`src/rtl/ALU_def.sv`:
```
// ALU_def -- shared definitions for the datapath ALU and its clients.
//   ALU_CTRL  : operation select driven to the shared ALU.
//   MUL_STATE : state encoding of the sequential multiplier mul_seq.
//   MUL_W     : operand width handled by mul_seq.
//   LAST_SHIFT: shift-counter value of the final (eighth) shift.
package ALU_def;

    typedef enum logic [1:0] {
        ALU_ADD = 2'd0,
        ALU_SUB = 2'd1,
        ALU_AND = 2'd2,
        ALU_OR  = 2'd3
    } ALU_CTRL;

    typedef enum logic [1:0] {
        IDLE  = 2'd0,
        ADD   = 2'd1,
        SHIFT = 2'd2,
        DONE  = 2'd3
    } MUL_STATE;

    localparam int unsigned MUL_W      = 8;
    localparam logic [3:0]  LAST_SHIFT = 4'd7;

endpackage

```
`src/rtl/mul_seq.sv`:
```
// mul_seq -- 8x8 unsigned shift-and-add multiplier that borrows the shared
// datapath ALU for its additions (one ADD per set multiplier bit, one SHIFT
// per multiplier bit).
//
// Ports
//   clk, rst_n         : clock, asynchronous active-low reset
//   start, op_a, op_b  : multiply request; operands captured on acceptance
//   busy               : high in ADD and SHIFT
//   done               : one-cycle pulse when prod is valid
//   prod               : registered product, held until the next accepted start
//   alu_req / alu_gnt  : request / grant to the shared-ALU arbiter
//   alu_ctrl, alu_a, alu_b, alu_cin : operation and operands to the ALU
//   alu_out, alu_cout  : ALU result
module mul_seq
    import ALU_def::*;
#(
    parameter bit ZERO_SKIP = 1'b0
) (
    input  logic              clk,
    input  logic              rst_n,
    input  logic              start,
    input  logic [MUL_W-1:0]  op_a,
    input  logic [MUL_W-1:0]  op_b,
    output logic              busy,
    output logic              done,
    output logic [2*MUL_W-1:0] prod,
    output logic              alu_req,
    input  logic              alu_gnt,
    output ALU_CTRL           alu_ctrl,
    output logic [MUL_W-1:0]  alu_a,
    output logic [MUL_W-1:0]  alu_b,
    output logic              alu_cin,
    input  logic [MUL_W-1:0]  alu_out,
    input  logic              alu_cout
);

    MUL_STATE                 state_q, state_d;
    logic [MUL_W-1:0]         hi_q, hi_d;
    logic [MUL_W-1:0]         lo_q, lo_d;
    logic [MUL_W-1:0]         mcand_q, mcand_d;
    logic                     carry_q, carry_d;
    logic [3:0]               cnt_q, cnt_d;
    logic [2*MUL_W-1:0]       prod_q, prod_d;

    // {carry,hi,lo} shifted right by one, zero filled from the top.
    logic [2*MUL_W:0]         shifted;

    // State and datapath registers
    always_ff @(posedge clk or negedge rst_n) begin
        if (!rst_n) begin
            state_q <= IDLE;
            hi_q    <= '0;
            lo_q    <= '0;
            mcand_q <= '0;
            carry_q <= 1'b0;
            cnt_q   <= '0;
            prod_q  <= '0;
        end else begin
            state_q <= state_d;
            hi_q    <= hi_d;
            lo_q    <= lo_d;
            mcand_q <= mcand_d;
            carry_q <= carry_d;
            cnt_q   <= cnt_d;
            prod_q  <= prod_d;
        end
    end

    // Next-state and datapath update
    always_comb begin
        state_d = state_q;
        hi_d    = hi_q;
        lo_d    = lo_q;
        mcand_d = mcand_q;
        carry_d = carry_q;
        cnt_d   = cnt_q;
        prod_d  = prod_q;
        shifted = {1'b0, carry_q, hi_q, lo_q[MUL_W-1:1]};

        case (state_q)
            IDLE, DONE: begin
                state_d = IDLE;
                // start is only honoured here; in ADD/SHIFT it is ignored.
                if (start) begin
                    hi_d    = '0;
                    lo_d    = op_b;
                    mcand_d = op_a;
                    carry_d = 1'b0;
                    cnt_d   = '0;
                    if (ZERO_SKIP && ((op_a == '0) || (op_b == '0))) begin
                        prod_d  = '0;
                        state_d = DONE;
                    end else if (op_b[0]) begin
                        state_d = ADD;
                    end else begin
                        state_d = SHIFT;
                    end
                end
            end
            ADD: begin
                // Without a grant the ALU result is not ours: hold and retry.
                // ADD is only entered with lo[0]=1; the guard keeps the
                // accumulate tied to the multiplier bit it represents.
                if (alu_gnt) begin
                    if (lo_q[0]) begin
                        hi_d    = alu_out;
                        carry_d = alu_cout;
                    end
                    state_d = SHIFT;
                end
            end
            SHIFT: begin
                {carry_d, hi_d, lo_d} = shifted;
                cnt_d = cnt_q + 4'd1;
                if (cnt_q == LAST_SHIFT) begin
                    prod_d  = shifted[2*MUL_W-1:0];
                    state_d = DONE;
                end else if (shifted[0]) begin
                    state_d = ADD;
                end else begin
                    state_d = SHIFT;
                end
            end
            default: state_d = IDLE;
        endcase
    end

    // Outputs decoded from the current state
    always_comb begin
        busy     = (state_q == ADD) || (state_q == SHIFT);
        done     = (state_q == DONE);
        alu_req  = (state_q == ADD);
        alu_ctrl = ALU_ADD;
        alu_cin  = 1'b0;
        alu_a    = '0;
        alu_b    = '0;
        if (state_q == ADD) begin
            alu_a = hi_q;
            alu_b = mcand_q;
        end
    end

    assign prod = prod_q;

endmodule

```
`config.mk`:
```
export PLATFORM = asap7
export DESIGN_NAME = mul_seq
export DESIGN_NICKNAME = d
export VERILOG_FILES = /design/src/rtl/ALU_def.sv /design/src/rtl/mul_seq.sv
export SDC_FILE = /design/constraint.sdc
export NUM_CORES = 1
export LEC_CHECK = 0
export ABC_CLOCK_PERIOD_IN_PS = 385
export BUFFER_PORTS_ARGS = -buffer_cell BUFx2_ASAP7_75t_R
export CORE_AREA = 1 1 9.7 9.9
export CORNER = WC
export CTS_BUF_LIST = BUFx16f_ASAP7_75t_R
export DETAILED_ROUTE_END_ITERATION = 16
export DIE_AREA = 0 0 10.7 10.9
export GPL_TIMING_DRIVEN = 1
export PLACE_DENSITY_LB_ADDON = 0.2
export SLEW_MARGIN = 20
export SYNTH_ARGS = -nofsm -noshare
export SYNTH_HDL_FRONTEND = slang
export SYNTH_SLANG_ARGS = --single-unit
```
`constraint.sdc`:
```
# times in ps, capacitances in fF
create_clock -name clk -period 385 [get_ports clk]
set_clock_uncertainty 20 [all_clocks]
set_input_delay 38.5 -clock clk [delete_from_list [all_inputs] [get_ports clk]]
set_output_delay 38.5 -clock clk [all_outputs]
set_load 1 [all_outputs]
```
`asap7_excerpts/config.mk`:
```
# Excerpt of asap7/config.mk
# A value set with ?= is a default, which the design's own settings replace.
export DONT_USE_CELLS          = *x1p*_ASAP7* *xp*_ASAP7*
export DONT_USE_CELLS          += SDF* ICG*
export PLACE_DENSITY ?= 0.60
export MIN_ROUTING_LAYER       ?= M2
export MIN_CLK_ROUTING_LAYER   ?= M4
export MAX_ROUTING_LAYER       ?= M7
```
`asap7_excerpts/tech.lef`:
```
# Excerpt of asap7/lef/asap7_tech_1x_201209.lef
LAYER M2
  TYPE ROUTING ;
  DIRECTION HORIZONTAL ;
  WIDTH 0.018 ;
  PITCH 0.045 0.036 ;
END M2
LAYER M3
  TYPE ROUTING ;
  DIRECTION VERTICAL ;
  PITCH 0.036 ;
  WIDTH 0.018 ;
END M3
LAYER M4
  TYPE ROUTING ;
  DIRECTION HORIZONTAL ;
  PITCH 0.048 ;
  WIDTH 0.024 ;
END M4
LAYER M5
  TYPE ROUTING ;
  DIRECTION VERTICAL ;
  PITCH 0.048 ;
  WIDTH 0.024 ;
END M5
LAYER M6
  TYPE ROUTING ;
  DIRECTION HORIZONTAL ;
  PITCH 0.064 ;
  WIDTH 0.032 ;
END M6
LAYER M7
  TYPE ROUTING ;
  DIRECTION VERTICAL ;
  PITCH 0.064 ;
  WIDTH 0.032 ;
  TYPE ROUTING ;
  DIRECTION VERTICAL ;
END M7
# Excerpt of asap7/lef/asap7sc7p5t_28_R_1x_220121a.lef
SITE asap7sc7p5t
  CLASS CORE ;
  SIZE 0.054 BY 0.270 ;
END asap7sc7p5t
```
`asap7_excerpts/setRC.tcl`:
```
# Excerpt of asap7/setRC.tcl
# kohm/um and fF/um, for estimates until the routed wires are extracted.
set_layer_rc -layer M2 -resistance 4.62311E-02 -capacitance 1.84542E-01
set_layer_rc -layer M3 -resistance 3.63251E-02 -capacitance 1.53955E-01
set_layer_rc -layer M4 -resistance 2.03083E-02 -capacitance 1.89434E-01
set_layer_rc -layer M5 -resistance 1.93005E-02 -capacitance 1.71593E-01
set_layer_rc -layer M6 -resistance 1.18619E-02 -capacitance 1.76146E-01
set_layer_rc -layer M7 -resistance 1.25311E-02 -capacitance 1.47030E-01
set_wire_rc -signal -resistance 3.23151E-02 -capacitance 1.73323E-01
set_wire_rc -clock -resistance 5.13971E-02 -capacitance 1.44549E-01
```
`asap7_excerpts/cells.lib`:
```
/* An excerpt, not the whole library; the values are those that the flow read. It holds, for a
   selection of cell families, the type with the most instances after synthesis of run 1. It also
   covers part of the worst setup path after synthesis of run 1. Some of that path's arcs have their
   delay table, with only the index points near the path's slews and loads. Units and nominal
   conditions, the same in each file, are given once. Everything else is left out. */
/* asap7/lib/NLDM/asap7sc7p5t_INVBUF_RVT_SS_nldm_220122.lib.gz */
library (asap7sc7p5t_INVBUF_RVT_SS_nldm_211120) {
  delay_model : table_lookup;
  capacitive_load_unit (1,ff);
  leakage_power_unit : "1pW";
  time_unit : "1ps";
  voltage_unit : "1V";
  nom_temperature : 100;
  nom_voltage : 0.63;
  operating_conditions (PVT_0P63V_100C) {
    process : 1;
    temperature : 100;
    voltage : 0.63;
  }
  lu_table_template (delay_template_7x7_x1) {
    variable_1 : input_net_transition;
    variable_2 : total_output_net_capacitance;
  }
  cell (BUFx3_ASAP7_75t_R) {
    area : 0.08748;
    pin (Y) {
      direction : output;
      function : "A";
      max_capacitance : 92.16;
      timing () {
        related_pin : "A";
        timing_sense : positive_unate;
        timing_type : combinational;
        cell_rise (delay_template_7x7_x1) {
          index_1 ("40, 80");
          index_2 ("2.88, 5.76, 11.52, 23.04");
          values ( \
            "37.6256, 44.2903, 56.9299, 81.7746", \
            "47.4832, 54.324, 67.0602, 91.8163" \
          );
        }
      }
    }
    pin (A) {
      direction : input;
      capacitance : 0.587707;
      rise_capacitance : 0.587656;
      fall_capacitance : 0.587707;
    }
  }
  cell (INVx1_ASAP7_75t_R) {
    area : 0.04374;
    leakage_power () {
      value : 707.158;
    }
    pin (Y) {
      direction : output;
      function : "!A";
      max_capacitance : 46.08;
    }
    pin (A) {
      direction : input;
      capacitance : 0.578766;
      rise_capacitance : 0.578766;
      fall_capacitance : 0.578112;
    }
  }
}
/* asap7/lib/NLDM/asap7sc7p5t_OA_RVT_SS_nldm_211120.lib.gz */
library (asap7sc7p5t_OA_RVT_SS_nldm_211120) {
  lu_table_template (delay_template_7x7_x1) {
    variable_1 : input_net_transition;
    variable_2 : total_output_net_capacitance;
  }
  cell (OA21x2_ASAP7_75t_R) {
    area : 0.10206;
    pin (Y) {
      direction : output;
      function : "(A1 * B) + (A2 * B)";
      max_capacitance : 92.16;
      timing () {
        related_pin : "A2";
        timing_sense : positive_unate;
        timing_type : combinational;
        cell_rise (delay_template_7x7_x1) {
          index_1 ("20, 40");
          index_2 ("1.44, 2.88");
          values ( \
            "34.4244, 40.1702", \
            "40.7443, 46.4653" \
          );
        }
      }
    }
    pin (A1) {
      direction : input;
      capacitance : 0.513005;
      rise_capacitance : 0.508331;
      fall_capacitance : 0.513005;
    }
    pin (A2) {
      direction : input;
      capacitance : 0.542924;
      rise_capacitance : 0.542924;
      fall_capacitance : 0.542145;
    }
    pin (B) {
      direction : input;
      capacitance : 0.531608;
      rise_capacitance : 0.531608;
      fall_capacitance : 0.525547;
    }
  }
}
/* asap7/lib/NLDM/asap7sc7p5t_SEQ_RVT_SS_nldm_220123.lib */
library (asap7sc7p5t_SEQ_RVT_SS_nldm_220123) {
  lu_table_template (delay_template_7x7) {
    variable_1 : input_net_transition;
    variable_2 : total_output_net_capacitance;
  }
  cell (DFFASRHQNx1_ASAP7_75t_R) {
    area : 0.37908;
    leakage_power () {
      value : 4004.39;
    }
    pin (QN) {
      direction : output;
      function : "IQN";
      max_capacitance : 46.08;
      timing () {
        related_pin : "CLK";
        timing_sense : non_unate;
        timing_type : rising_edge;
        cell_fall (delay_template_7x7) {
          index_1 ("5, 10");
          index_2 ("2.88, 5.76, 11.52");
          values ( \
            "103.894, 124.444, 157.11", \
            "105.75, 126.286, 158.988" \
          );
        }
      }
    }
    pin (CLK) {
      direction : input;
      capacitance : 0.433982;
      rise_capacitance : 0.433982;
      fall_capacitance : 0.433396;
    }
    pin (D) {
      direction : input;
      capacitance : 0.527811;
      rise_capacitance : 0.527811;
      fall_capacitance : 0.521693;
    }
    pin (RESETN) {
      direction : input;
      capacitance : 0.704025;
      rise_capacitance : 0.704025;
      fall_capacitance : 0.701066;
    }
    pin (SETN) {
      direction : input;
      capacitance : 1.02641;
      rise_capacitance : 1.02641;
      fall_capacitance : 1.0259;
    }
    ff (IQN,IQNN) {
      clear : "!SETN";
      clocked_on : "CLK";
      next_state : "!D";
      preset : "!RESETN";
    }
  }
}
/* asap7/lib/NLDM/asap7sc7p5t_SIMPLE_RVT_SS_nldm_211120.lib.gz */
library (asap7sc7p5t_SIMPLE_RVT_SS_nldm_211120) {
  lu_table_template (delay_template_7x7_x1) {
    variable_1 : input_net_transition;
    variable_2 : total_output_net_capacitance;
  }
  cell (AND2x2_ASAP7_75t_R) {
    area : 0.08748;
    pin (Y) {
      direction : output;
      function : "(A * B)";
      max_capacitance : 92.16;
      timing () {
        related_pin : "B";
        timing_sense : positive_unate;
        timing_type : combinational;
        cell_rise (delay_template_7x7_x1) {
          index_1 ("10, 20, 40");
          index_2 ("5.76, 11.52");
          values ( \
            "45.3045, 64.2141", \
            "48.544, 67.4141", \
            "54.791, 73.6516" \
          );
        }
      }
    }
    pin (A) {
      direction : input;
      capacitance : 0.447496;
      rise_capacitance : 0.447496;
      fall_capacitance : 0.437154;
    }
    pin (B) {
      direction : input;
      capacitance : 0.490388;
      rise_capacitance : 0.489888;
      fall_capacitance : 0.490388;
    }
  }
  cell (AND3x1_ASAP7_75t_R) {
    area : 0.08748;
    pin (Y) {
      direction : output;
      function : "(A * B * C)";
      max_capacitance : 46.08;
      timing () {
        related_pin : "C";
        timing_sense : positive_unate;
        timing_type : combinational;
        cell_rise (delay_template_7x7_x1) {
          index_1 ("10, 20, 40, 80");
          index_2 ("0.72, 1.44, 2.88");
          values ( \
            "35.3801, 41.2775, 51.5243", \
            "37.4584, 43.3285, 53.571", \
            "41.2338, 47.1267, 57.3482", \
            "47.3412, 53.3992, 63.8947" \
          );
        }
      }
    }
    pin (A) {
      direction : input;
      capacitance : 0.548668;
      rise_capacitance : 0.547046;
      fall_capacitance : 0.548668;
    }
    pin (B) {
      direction : input;
      capacitance : 0.511133;
      rise_capacitance : 0.511133;
      fall_capacitance : 0.501984;
    }
    pin (C) {
      direction : input;
      capacitance : 0.510343;
      rise_capacitance : 0.510343;
      fall_capacitance : 0.499426;
    }
  }
  cell (NAND2x1_ASAP7_75t_R) {
    area : 0.08748;
    leakage_power () {
      value : 1019.9;
    }
    pin (Y) {
      direction : output;
      function : "(!A) + (!B)";
      max_capacitance : 46.08;
    }
    pin (A) {
      direction : input;
      capacitance : 0.924899;
      rise_capacitance : 0.924899;
      fall_capacitance : 0.89242;
    }
    pin (B) {
      direction : input;
      capacitance : 0.924444;
      rise_capacitance : 0.924352;
      fall_capacitance : 0.924444;
    }
  }
  cell (NOR2x2_ASAP7_75t_R) {
    area : 0.1458;
    pin (Y) {
      direction : output;
      function : "(!A * !B)";
      max_capacitance : 92.16;
      timing () {
        related_pin : "A";
        timing_sense : negative_unate;
        timing_type : combinational;
        cell_rise (delay_template_7x7_x1) {
          index_1 ("40, 80");
          index_2 ("1.44, 2.88, 5.76");
          values ( \
            "21.93, 27.5243, 37.4009", \
            "26.4577, 33.5723, 45.5612" \
          );
        }
      }
    }
    pin (A) {
      direction : input;
      capacitance : 1.81013;
      rise_capacitance : 1.75854;
      fall_capacitance : 1.81013;
    }
    pin (B) {
      direction : input;
      capacitance : 1.92722;
      rise_capacitance : 1.92722;
      fall_capacitance : 1.9247;
    }
  }
}
```
# == Word-level counts from Yosys, hierarchy flattened ==
# Index checks and enable logic that the tools add are counted.
# totals
regBits,47
output_inout_bits,38
# classes
add_sub_neg,1
eq_ne,7
n_mux,20
reduce_logical,8
# op_table
operator,n
2-to-1 mux 8 bit,6
one-hot mux 8 bit (3 select lines),1
one-hot mux 8 bit (2 select lines),1
2-to-1 mux 2 bit,5
one-hot mux 4 bit (2 select lines),1
one-hot mux 2 bit (3 select lines),1
AND reduction 2 bit,3
adder 4 x 1 -> 4 bit (second input constant),1
equality test 2 bit (second input constant),2
equality test 4 x 3 -> 1 bit (second input constant),1
2-to-1 mux 4 bit,1
inequality test 2 x 1 -> 1 bit (second input constant),2
2-to-1 mux 1 bit,3
one-hot mux 1 bit (3 select lines),1
AND reduction 3 bit,1
equality test 2 x 1 -> 1 bit (second input constant),1
zero test 2 bit,1
inequality test 2 bit (second input constant),1
nonzero test 2 bit,1
OR reduction 2 bit,1
logical OR 1 bit,1

# == Longest topological paths before layout ==
# Gate-level depths: netlist of run 1.
# depth
ltp_word,4
depth_mapped,8
ltp_nobuf,5

# == Worst setup path before layout of run 1 ==
# No wires, ideal clock.
# synth_path
path_kind,register to register
startpoint,register cnt_q[0]
endpoint,register prod_q[0] (netlist: prod[0])
setup_ps,34.0
arrival_ps,335.4
path_slack_ps,-4.4
stages_incl_launch_ff,6
n_path_buf,1
cell_sequence,DFFASRHQNx1 -> NOR2x2 -> AND3x1 -> AND2x2 -> BUFx3 -> OA21x2
# synth_between
elab_chain_len,2
# synth_rtl
item,line_no,rtl
"start, declared",mul_seq.sv:42,"logic [3:0] cnt_q, cnt_d;"
"start signal, assigned",mul_seq.sv:64,cnt_q <= cnt_d;
equality test 4 x 3 -> 1 bit,mul_seq.sv:115,if (cnt_q == LAST_SHIFT) begin
AND reduction 2 bit (no line),n/a,
"end signal, assigned",mul_seq.sv:65,prod_q <= prod_d;
"end, declared",mul_seq.sv:43,"logic [2*MUL_W-1:0] prod_q, prod_d;"
# Every way passes these cells.
# A chain may end at the register's enable or synchronous reset.

# == Final worst setup path of run 1 ==
# layout_path
startpoint,register state_q[0]
endpoint,register lo_q[7]
# layout_between
elab_chain_len,4
# layout_rtl
item,line_no,rtl
"start, declared",mul_seq.sv:37,"MUL_STATE state_q, state_d;"
"start signal, assigned",mul_seq.sv:59,state_q <= state_d;
equality test 2 bit or zero test 2 bit (tied branches),mul_seq.sv:80,case (state_q)
OR reduction 2 bit,mul_seq.sv:80,
inequality test 2 bit (no line) or nonzero test 2 bit (tied branches),n/a,
AND reduction 2 bit (no line),n/a,
"end signal, assigned",mul_seq.sv:61,lo_q <= lo_d;
"end, declared",mul_seq.sv:39,"logic [MUL_W-1:0] lo_q, lo_d;"
# Several ways; a longest one is shown, not always the timed one.

# == Use of the excerpt's cells after synthesis of run 1 ==
# synth_cells_by_type
cell,n,area_um2
DFFASRHQNx1,47,17.817
NAND2x1,28,2.449
INVx1,28,1.225
OA21x2,26,2.654
AND3x1,12,1.050
AND2x2,2,0.175
BUFx3,2,0.175
NOR2x2,1,0.146
types not in the excerpt (18),101,10.119
total,247,35.808

# == Slew, load and delay along the worst setup path after synthesis of run 1 ==
# No wires, ideal clock.
# synth_launch
path_kind,register to register
launch_clk_at_ps,0.0
# synth_path_arcs
cell,arc,edge_in_out,in_slew_ps,load_fF,cell_delay_ps,t_out_ps
DFFASRHQNx1,CLK to QN,rise to fall,0.0,4.78,115.6,115.6
NOR2x2,A to Y,fall to rise,77.9,2.42,31.0,146.6
AND3x1,C to Y,rise to rise,38.4,1.61,48.0,194.7
AND2x2,B to Y,rise to rise,32.4,7.06,56.7,251.4
BUFx3,A to Y,rise to rise,57.1,5.79,48.7,300.0
OA21x2,A2 to Y,rise to rise,34.5,0.53,35.4,335.4
# synth_capture
arrival_ps,335.4
required_time_ps,331.0
path_slack_ps,-4.4

==> results of run 1 <==
==> synthesized netlist by cell type <==
cell	instances
DFFASRHQNx1	47
INVx1	28
NAND2x1	28
OA21x2	26
AO21x1	25
NOR2x1	20
AND3x1	12
BUFx2	9
OA211x2	9
AO22x1	8
AOI21x1	8
BUFx6f	5
OAI21x1	4
OR3x1	3
AND2x2	2
AO21x2	2
BUFx3	2
AND4x1	1
BUFx12f	1
INVx2	1
INVx3	1
NAND2x2	1
NOR2x2	1
OR4x1	1
TIEHIx1	1
TIELOx1	1
==> sequential cells by signal (all words and copies together) (netlist names) <==
name and cells:
carry_q 1, prod 16, mcand_q 8, cnt_q 4, lo_q 8, hi_q 8
state_q 2
==> worst min-delay path by stage <==
stage / endpoint / startpoint / cells after the start
CTS: mcand_q[6]$_DFFE_PN0P_ / op_a[6] / 2
finish: mcand_q[6]$_DFFE_PN0P_ / op_a[6] / 2
floorplan: carry_q$_DFFE_PN0P_ / rst_n / 0
global route: mcand_q[6]$_DFFE_PN0P_ / op_a[6] / 2
global placement: mcand_q[3]$_DFFE_PN0P_ / op_a[3] / 2
detailed placement: mcand_q[3]$_DFFE_PN0P_ / op_a[3] / 2
==> power by group through the flow <==
stage / combinational (uW) / clock [uW] / sequential, uW
after global placement: 332 / 0 / 227
after floorplan: 261 / 0 / 224
after detailed placement: 334 / 0 / 228
final: 366 / 112 / 226
after CTS: 346 / 114 / 226
after global routing: 385 / 116 / 229
==> repair_timing <==
item	CTS	global route
hold endpoints to repair	30	0
hold buffers	8	0
endpoints found under the setup margin	18	41
pin swaps	1	10
setup buffers	5	1
gates resized for setup	3	21
gates cloned	0	4
==> kinds of logic (layout without fill, tap and decap cells) <==
family / Yosys count / in the layout / share of synthesized area (%)
other: 2 / 50 / 0.244
DFF: 47 / 47 / 49.8
AOI/OAI and AO/OA: 82 / 83 / 23.9
buffers and inverters: 47 / 139 / 8.88
and+or+nand+nor: 69 / 69 / 17.3
==> metal layers <==
layer	up-vias	part of all wire, %	track usage, %
M1	1042	-	-
M2	1472	36	16.5
M3	174	47	14.1
M4	42	11	3.22
M5	0	5.2	3.22
M6	0	0	0
M7	-	0	0
==> worst register-to-register path, stage by stage (launching register included) <==
cell,delay (ps)
DFFASRHQNx1,102
BUFx3,45
BUFx6f,28
NAND2x2,25
BUFx6f,39
NAND2x1,14
OA211x2,54
AOI21x1,21
==> metrics by stage <==
stage / hold slack (ps) / utilization, % / setup slack [ps] / power [uW] / setup TNS [ps]
6_report: 0.767 / 64.4 / 1.84 / 704 / 0
5_1_grt: 0.176 / 64.4 / -7.29 / 730 / -72.7
4_1_cts: 0.0229 / 63.3 / -1.24 / 685 / -1.24
3_5_place_dp: 54.8 / 59.6 / 5.60 / 562 / 0
3_3_place_gp: 54.7 / 59.6 / 11.8 / 559 / 0
2_1_floorplan: -9.75 / - / -4.42 / 484 / -42.2
==> area by class of cell <==
| type | count | area, um2 | share of cell area, % |
|---|---|---|---|
| inverter | 30 | 1.36 | 2.82 |
| tap | 64 | 1.87 | 3.88 |
| tie | 50 | 2.19 | 4.55 |
| multi-input combinational | 152 | 14.9 | 31.0 |
| clock inverter | 2 | 0.117 | 0.242 |
| clock buffer | 5 | 1.60 | 3.33 |
| timing repair buffer | 102 | 8.24 | 17.1 |
| sequential | 47 | 17.8 | 37.0 |
==> metrics.yaml, run 1 <==
placement:
  numPortBuffers: 63
  place_congestion: 0.528
  dp_hpwl_um: 523
  place_area_um2: 44.5
  place_inst: 427
hold_path:
  hold_class: "in -> reg"
drt:
  final_antenna_net_count: 0
  drc: 0
  wl_m2_um: 262
  viasPerCell: 6.04
  vias: 2730
  drtPass1Iterations: 4
  drt_wl_total_um: 728
  wl_m4_um: 81
  first_iter_violations: 71
  wl_m3_um: 345
  post_drt_wl_per_cell_um: 1.61
synth:
  synth-seq-cells: 47
  synth_top_cell_by_area: "DFFASRHQNx1"
  yosysWarnings: 1
  synth_cell_types: 26
  syn_avg_cell_area_um2: 0.145
  synth.area.top_cells: "DFFASRHQNx1 50%, OA21x2 7.4%, NAND2x1 6.8%"
  seq_area_frac_synth_pct: 49.8
  synth_cells: 247
  netlist_area_um2: 35.8
  synth_top_cell_area_share_pct: 49.8
worst_setup_path:
  critPathMaxStageDelay_ps: 102
  worstPathRequired_ps: 387
  cp_common_cell: "BUFx6f"
  crit_family: "buffers and inverters"
  path_max_fanout: 7
  critPathCapture: "lo_q[7]$_DFFE_PN0P_"
  crit_arrival_ps: 385
  end_kind: "flop"
  crit_chain: "BUFx3 -> BUFx6f -> NAND2x2 -> BUFx6f -> NAND2x1 -> OA211x2 -> AOI21x1"
  critPathKind: "reg -> reg"
  r2r_slack_ps: 2
  path_buf_inv: 3
  critPathLaunch: "state_q[0]$_DFFE_PN0P_"
  reg2reg_from: "state_q[0]$_DFFE_PN0P_"
  critPathLaunchType: "flop"
  rr_endpoint: "lo_q[7]$_DFFE_PN0P_"
  worst-path-stages: 7
  rr_worst_depth: 7
  crit_slowest_cell: "DFFASRHQNx1"
global_routing:
  grt_max_degree: 25
  track_usage_pct: 7.51
  grt_overflow: 0
  grt_pass1_wl_mm: 1.14
  grt_pass1_vias: 2547
clocking:
  htree_levels: 2
  cts_made_buffers: 5
  clkSinkCount: 47
  cts_max_path_buffers: 2
  clk_pin_slew_ps: 16
  cts_tree: "built"
  clock_latency_ps: 56
  cts-root-buf: "BUFx16f"
floorplan:
  io_pins: 67
  initial_core_util_pct: 48.0
  std_cell_rows: 32
  coreArea_um2: 74.6
  die_x_um: 10.7
  die_h_um: 10.9
  die_area_um2: 117
layout:
  areaGrowthSynthToFinish_pct: 34.3
  nets: 417
  most-common-layout-cells: "79 x BUFx2, 47 x DFFASRHQNx1, 47 x TIEHIx1"
  finalNonFillerCells: 452
  antenna_cells: 0
  final_common_cell: "BUFx2"
  drive_gt1_share_pct: 39.9
  final_cell_area_um2: 48.1
  fillCellCount: 395
timing:
  layout_min_cycle_time_ps: 383
  max_freq_mhz: 2610
  max-slew-margin-rel_pct: 48.6
  drv_slew: 0
  setup_viol: 0
  worst_pin_slew_ps: 165
  rsz0062_at_grt: "yes"
  hold_viol: 0
  finalCritPeriodShare_pct: 99.5
power:
  p_sw_share_pct: 35.7
  power-per-cell-area_nw_per_um2: 14600
  p_leak_uw: 0.504
  p_int_uw: 452
  p_clk_share_pct: 15.9
  ir_worst_vdd_mv: 4.36
  power_switching_uw: 251
  p_comb_share_pct: 52.0
  p_seq_share_pct: 32.0
flow_run:
  cap_violations: 0
status:
  outcome: "finished clean"
Power figures use the tool's default switching activity.
==> inputs of run 2 (changes only) <==
--- a/config.mk
+++ b/config.mk
@@ -7,11 +7,11 @@
 export LEC_CHECK = 0
 export ABC_CLOCK_PERIOD_IN_PS = 385
 export BUFFER_PORTS_ARGS = -buffer_cell BUFx2_ASAP7_75t_R
-export CORE_AREA = 1 1 9.7 9.9
+export CORE_AREA = 1 1 7.6 12.7
 export CORNER = WC
 export CTS_BUF_LIST = BUFx16f_ASAP7_75t_R
 export DETAILED_ROUTE_END_ITERATION = 16
-export DIE_AREA = 0 0 10.7 10.9
+export DIE_AREA = 0 0 8.6 13.7
 export GPL_TIMING_DRIVEN = 1
 export PLACE_DENSITY_LB_ADDON = 0.2
 export SLEW_MARGIN = 20
==> metrics.yaml, run 2 (synthesized netlist as in run 1, its figures left out) <==
timing:
  setup_viol: 10
  max-slew-margin-rel_pct: 44.2
  holdWs_ps: 15.8
  drv_slew: 0
  setup_ws_ps: -2.98
  finalCritPeriodShare_pct: 101
  timing.setup.tns_ps: -20.2
  layout_min_cycle_time_ps: 388
  hold_viol: 0
  rsz0062_at_grt: "yes"
  worst_pin_slew_ps: 179
  max_freq_mhz: 2580
layout:
  final_common_cell: "BUFx2"
  final_cell_area_um2: 49.1
  finalNonFillerCells: 475
  fillCellCount: 427
  regArea_um2: 17.8
  nets: 417
  largest_reg_flops: 16
  multi_input_area_um2: 15.2
  most-common-layout-cells: "80 x BUFx2, 47 x DFFASRHQNx1, 47 x TIEHIx1"
  drive_gt1_share_pct: 41.1
  areaGrowthSynthToFinish_pct: 37.2
  antenna_cells: 0
clocking:
  cts_tree: "built"
  cts-root-buf: "BUFx16f"
  clkSinkCount: 47
  cts_made_buffers: 5
  clock_latency_ps: 56
  htree_levels: 2
  clk_pin_slew_ps: 16
  cts_max_path_buffers: 2
worst_setup_path:
  reg2reg_from: "state_q[0]$_DFFE_PN0P_"
  critPathLaunchType: "flop"
  path_max_fanout: 7
  critPathLaunch: "state_q[1]$_DFFE_PN0P_"
  critPathKind: "reg -> out"
  end_kind: "output port"
  worstPathRequired_ps: 327
  rr_worst_depth: 6
  crit_arrival_ps: 329
floorplan:
  die_x_um: 8.60
  initial_core_util_pct: 47.2
  die_h_um: 13.7
  std_cell_rows: 43
  coreArea_um2: 75.9
  io_pins: 67
  die_area_um2: 118
drt:
  vias: 2661
  drc: 0
  final_antenna_net_count: 0
  viasPerCell: 5.60
  drt_wl_total_um: 746
  first_iter_violations: 51
  drtPass1Iterations: 3
  post_drt_wl_per_cell_um: 1.57
placement:
  place_area_um2: 45.5
  place_congestion: 0.518
  numPortBuffers: 63
  dp_hpwl_um: 564
  place_ws_ps: -3.22
  place_inst: 453
power:
  power-per-cell-area_nw_per_um2: 14500
  p_leak_uw: 0.510
  ir_worst_vdd_mv: 5.39
global_routing:
  grt_max_degree: 27
  gr-usage-m4_pct: 2.88
  track_usage_pct: 7.99
  grt.busiest_layer: "M3"
  grt_pass1_vias: 2669
  grt_overflow: 0
  grt_pass1_wl_mm: 1.22
  grt.m3_usage_pct: 18.1
  grtUsagem2_pct: 14.2
hold_path:
  min_from: "alu_cout"
  hold_class: "in -> reg"
  min_path_cells: 3
status:
  violations: "negative setup slack"
  outcome: "complete, but fails checks"
flow_run:
  cap_violations: 0
==> run 2: changes by cell type in the layout (fill, tap and decap cells not counted), sizes merged <==
cell / before / now
INV: 32 / 33
==> run 2: path summary, 6_finish.rpt <==
check | to | slack, ps
worst min register to register | lo_q[0]$_DFFE_PN0P_ | 66
worst max register to register | hi_q[3]$_DFFE_PN0P_ | -3
max in group asynchronous | mcand_q[4]$_DFFE_PN0P_ | 212
worst max-delay path | alu_b[2] | -3
min in group asynchronous | hi_q[4]$_DFFE_PN0P_ | 19
worst min-delay path | carry_q$_DFFE_PN0P_ | 16
==> run 2: through the flow <==
stage                     power [uW]  util, %
final                            711     64.8
after global routing             738     64.8
after CTS                        700     63.9
after detailed placement         569     59.9
after global placement           566     59.9
after floorplan                  484        -
==> run 2: metal layers <==
| layer | part of all wire (%) | wire length [um] |
|---|---|---|
| M7 | 0 | 0 |
| M6 | 0 | 0 |
| M5 | 4.3 | 32 |
| M4 | 7.8 | 58 |
| M3 | 55 | 414 |
| M2 | 32 | 240 |
==> run 2: area by class of cell <==
cell class | instances | area share (%)
multi-input cells | 152 | 30.9
repair buffers | 102 | 16.8
clock inverters | 3 | 0.386
inverters | 30 | 2.79
flip-flops and latches | 47 | 36.3
well taps | 86 | 5.11
tie cells | 50 | 4.45
clock buffers | 5 | 3.27
==> run 2: what timing repair did <==
action | CTS | global route
pin swaps | 3 | 1
hold buffers | 9 | 0
gates cloned | 1 | 1
setup endpoints to repair | 35 | 42
setup buffers | 1 | 2
endpoints found under the hold margin | 19 | 0
resized for setup | 12 | 14
==> run 2: power by group <==
group | leakage [uW] | switching, uW | internal [uW]
logic | 0.369 | 174 | 195
registers | 0.103 | 40.2 | 187
clock network | 0.0378 | 42.8 | 72.1
total | 0.510 | 257 | 454
==> run 2: critical path: stages, from the launching register on <==
cell         delay (ps)
DFFASRHQNx1         110
BUFx3                46
NAND2x2              27
BUFx6f               39
NOR2x1               19
BUFx3                32
==> inputs of run 3 (changes only) <==
--- a/config.mk
+++ b/config.mk
@@ -5,13 +5,14 @@
 export SDC_FILE = /design/constraint.sdc
 export NUM_CORES = 1
 export LEC_CHECK = 0
+export ABC_AREA = 1
 export ABC_CLOCK_PERIOD_IN_PS = 385
 export BUFFER_PORTS_ARGS = -buffer_cell BUFx2_ASAP7_75t_R
-export CORE_AREA = 1 1 7.6 12.7
+export CORE_AREA = 1 1 8.1 13.6
 export CORNER = WC
 export CTS_BUF_LIST = BUFx16f_ASAP7_75t_R
 export DETAILED_ROUTE_END_ITERATION = 16
-export DIE_AREA = 0 0 8.6 13.7
+export DIE_AREA = 0 0 9.1 14.6
 export GPL_TIMING_DRIVEN = 1
 export PLACE_DENSITY_LB_ADDON = 0.2
 export SLEW_MARGIN = 20
==> metrics.yaml, run 3 <==
power:
  p_sw_share_pct: 42.3
  p_clk_share_pct: 14.7
  ir_worst_vdd_mv: 4.76
  p_int_uw: 440
  power-per-cell-area_nw_per_um2: 12400
  p_seq_share_pct: 26.7
  power_switching_uw: 323
  p_leak_uw: 0.665
  p_comb_share_pct: 58.6
worst_setup_path:
  crit_slowest_cell: "DFFASRHQNx1"
  rr_worst_depth: 7
  crit_arrival_ps: 402
  worstPathRequired_ps: 387
  end_kind: "flop"
  path_max_fanout: 7
  critPathLaunchType: "flop"
  cp_common_cell: "OAI21x1"
  critPathMaxStageDelay_ps: 112
  critPathKind: "reg -> reg"
  rr_endpoint: "lo_q[1]$_DFFE_PN0P_"
  r2r_slack_ps: -14
  reg2reg_from: "state_q[0]$_DFFE_PN0P_"
  crit_chain: "INVx2 -> BUFx3 -> NOR2x2 -> BUFx4 -> NAND2x1 -> OAI21x1 -> OAI21x1"
floorplan:
  die_area_um2: 133
  die_h_um: 14.6
  io_pins: 67
  std_cell_rows: 46
  coreArea_um2: 87.9
  die_x_um: 9.10
  initial_core_util_pct: 49.5
placement:
  numPortBuffers: 63
  place_congestion: 0.520
  dp_hpwl_um: 667
  place_inst: 514
clocking:
  cts-root-buf: "BUFx16f"
  cts_max_path_buffers: 2
  cts_made_buffers: 5
  clk_pin_slew_ps: 15
  clock_latency_ps: 56
  clkSinkCount: 47
  cts_tree: "built"
  htree_levels: 2
drt:
  drtPass1Iterations: 3
  post_drt_wl_per_cell_um: 1.50
  viasPerCell: 5.42
  drt_wl_total_um: 849
  final_antenna_net_count: 0
  vias: 3062
  drc: 0
  first_iter_violations: 54
synth:
  yosys.area_share.simple_pct: 32.8
  synth_cell_types: 24
  synth_top_cell_area_share_pct: 41.0
  synth_fa_ha_area_share_pct: 0
  synth-seq-cells: 47
  synth.area.top_cells: "DFFASRHQNx1 41%, NAND3x1 14%, OAI21x1 11%"
  ys.flop_type: "DFFASRHQNx1"
  netlist_area_um2: 43.5
  synthTopCellsByCount: "53 x NAND2x1, 47 x DFFASRHQNx1, 42 x OAI21x1"
  syn_avg_cell_area_um2: 0.146
  seq_area_frac_synth_pct: 41.0
  async_flop_share_pct: 100
  synth_most_common_cell: "NAND2x1"
  yosysWarnings: 1
  synth_cells: 297
  synth_compound_area_share_pct: 16.1
  synthXorXnorAreaFrac_pct: 0.738
  synth_comb_area_leader: "simple AND/OR/NAND/NOR gates"
  synth_top_cell_by_area: "DFFASRHQNx1"
global_routing:
  gr-usage-m4_pct: 2.77
  grt_pass1_vias: 3102
  grt_max_degree: 22
  track_usage_pct: 8.27
  grtUsagem2_pct: 14.0
  grt.m3_usage_pct: 19.6
  grt_overflow: 0
  grt.busiest_layer: "M3"
  grt_pass1_wl_mm: 1.37
layout:
  drive_gt1_share_pct: 37.8
  finalNonFillerCells: 565
  largest_reg_flops: 16
  nets: 502
  areaGrowthSynthToFinish_pct: 41.6
  antenna_cells: 0
  final_common_cell: "BUFx2"
  most-common-layout-cells: "100 x BUFx2, 48 x NAND2x1, 47 x DFFASRHQNx1, 47 x TIEHIx1, 42 x OAI21x1"
hold_path:
  hold_end: "state_q[1]$_DFFE_PN0P_"
  hold_class: "in -> reg"
  min_from: "alu_gnt"
  min_path_cells: 3
timing:
  holdWs_ps: 4.91
  max-slew-margin-rel_pct: 55.3
  finalCritPeriodShare_pct: 104
  hold_viol: 0
  setup_ws_ps: -14.2
  max_freq_mhz: 2500
  worst_pin_slew_ps: 143
  layout_min_cycle_time_ps: 399
  drv_slew: 0
  setup_viol: 43
  rsz0062_at_grt: "yes"
flow_run:
  cap_violations: 0
status:
  outcome: "complete, but fails checks"
  violations: "negative setup slack"
run 3: cell types whose count changed after synthesis, moves of 8 or more:
cell	previous run	this run
AO21x1	25	10
NAND2x1	28	53
OAI21x1	4	42
OA211x2	9	0
AO22x1	8	0
AND3x1	12	0
OA21x2	26	1
NAND3x1	0	39
run 3: worst max path at each step:
stage                                to  cells after the start                   start  slack, ps
detailed placement  lo_q[6]$_DFFE_PN0P_                      7  state_q[0]$_DFFE_PN0P_          5
finish              lo_q[1]$_DFFE_PN0P_                      7  state_q[0]$_DFFE_PN0P_        -14
CTS                 hi_q[1]$_DFFE_PN0P_                      8  state_q[0]$_DFFE_PN0P_        -12
global placement    lo_q[1]$_DFFE_PN0P_                      7  state_q[0]$_DFFE_PN0P_          8
global route        lo_q[4]$_DFFE_PN0P_                      7  state_q[0]$_DFFE_PN0P_        -26
floorplan           hi_q[0]$_DFFE_PN0P_                      7  state_q[0]$_DFFE_PN0P_         -2
run 3: kinds of logic after synthesis:
group	after synthesis
and+or+nand+nor	126
AOI/OAI and AO/OA	62
buffers and inverters	58
DFF	47
xor gates and xnor gates	2
other	2
run 3: power by group through the flow:
| stage | logic (uW) | registers [uW] | clock network [uW] |
|---|---|---|---|
| CTS | 386 | 204 | 113 |
| detailed placement | 359 | 204 | 0 |
| global placement | 355 | 203 | 0 |
| global route | 469 | 207 | 116 |
| floorplan | 282 | 201 | 0 |
| finish | 447 | 204 | 112 |
run 3: worst max-delay path: cells and delay by family (launching register included):
family                 cells  cell delay, ps
AOI/OAI and AO/OA          2              43
and+or+nand+nor            2              54
buffers and inverters      3             133
DFF                        1             112
run 3: cell type report:
type                    count  area [um2]
tie cells                  50        2.19
well taps                  92        2.68
inverters                  38        1.84
repair buffers            141        12.4
clock buffers               5        1.60
fillers                   486        26.3
multi-input cells         190        22.9
clock inverters             2       0.117
flip-flops and latches     47        17.8
run 3: metrics by stage:
step | setup slack, ps | area (um2) | util [%] | total power [uW] | TNS [ps]
after CTS | -12.5 | 58.3 | 66.4 | 703 | -281
after detailed placement | 4.96 | 54.1 | 61.5 | 563 | 0
after global placement | 8.15 | 54.1 | 61.5 | 558 | 0
after global routing | -26.1 | 61.6 | 70.1 | 792 | -868
final | -14.2 | 61.6 | 70.1 | 763 | -250
after floorplan | -2.23 | 45.8 | - | 483 | -13.2
run 3: repair_timing:
item | CTS | global route
gates cloned | 1 | 1
setup buffers | 7 | 18
hold endpoints to repair | 35 | 0
pin swaps | 3 | 13
hold buffers | 17 | 0
gates resized for setup | 20 | 21
setup endpoints to repair | 17 | 51
run 3: routing by layer:
metal	wire length, um	part of all wire, %
M3	492	58
M6	0	0
M7	0	0
M5	34	4.0
M2	252	30
M4	70	8.2
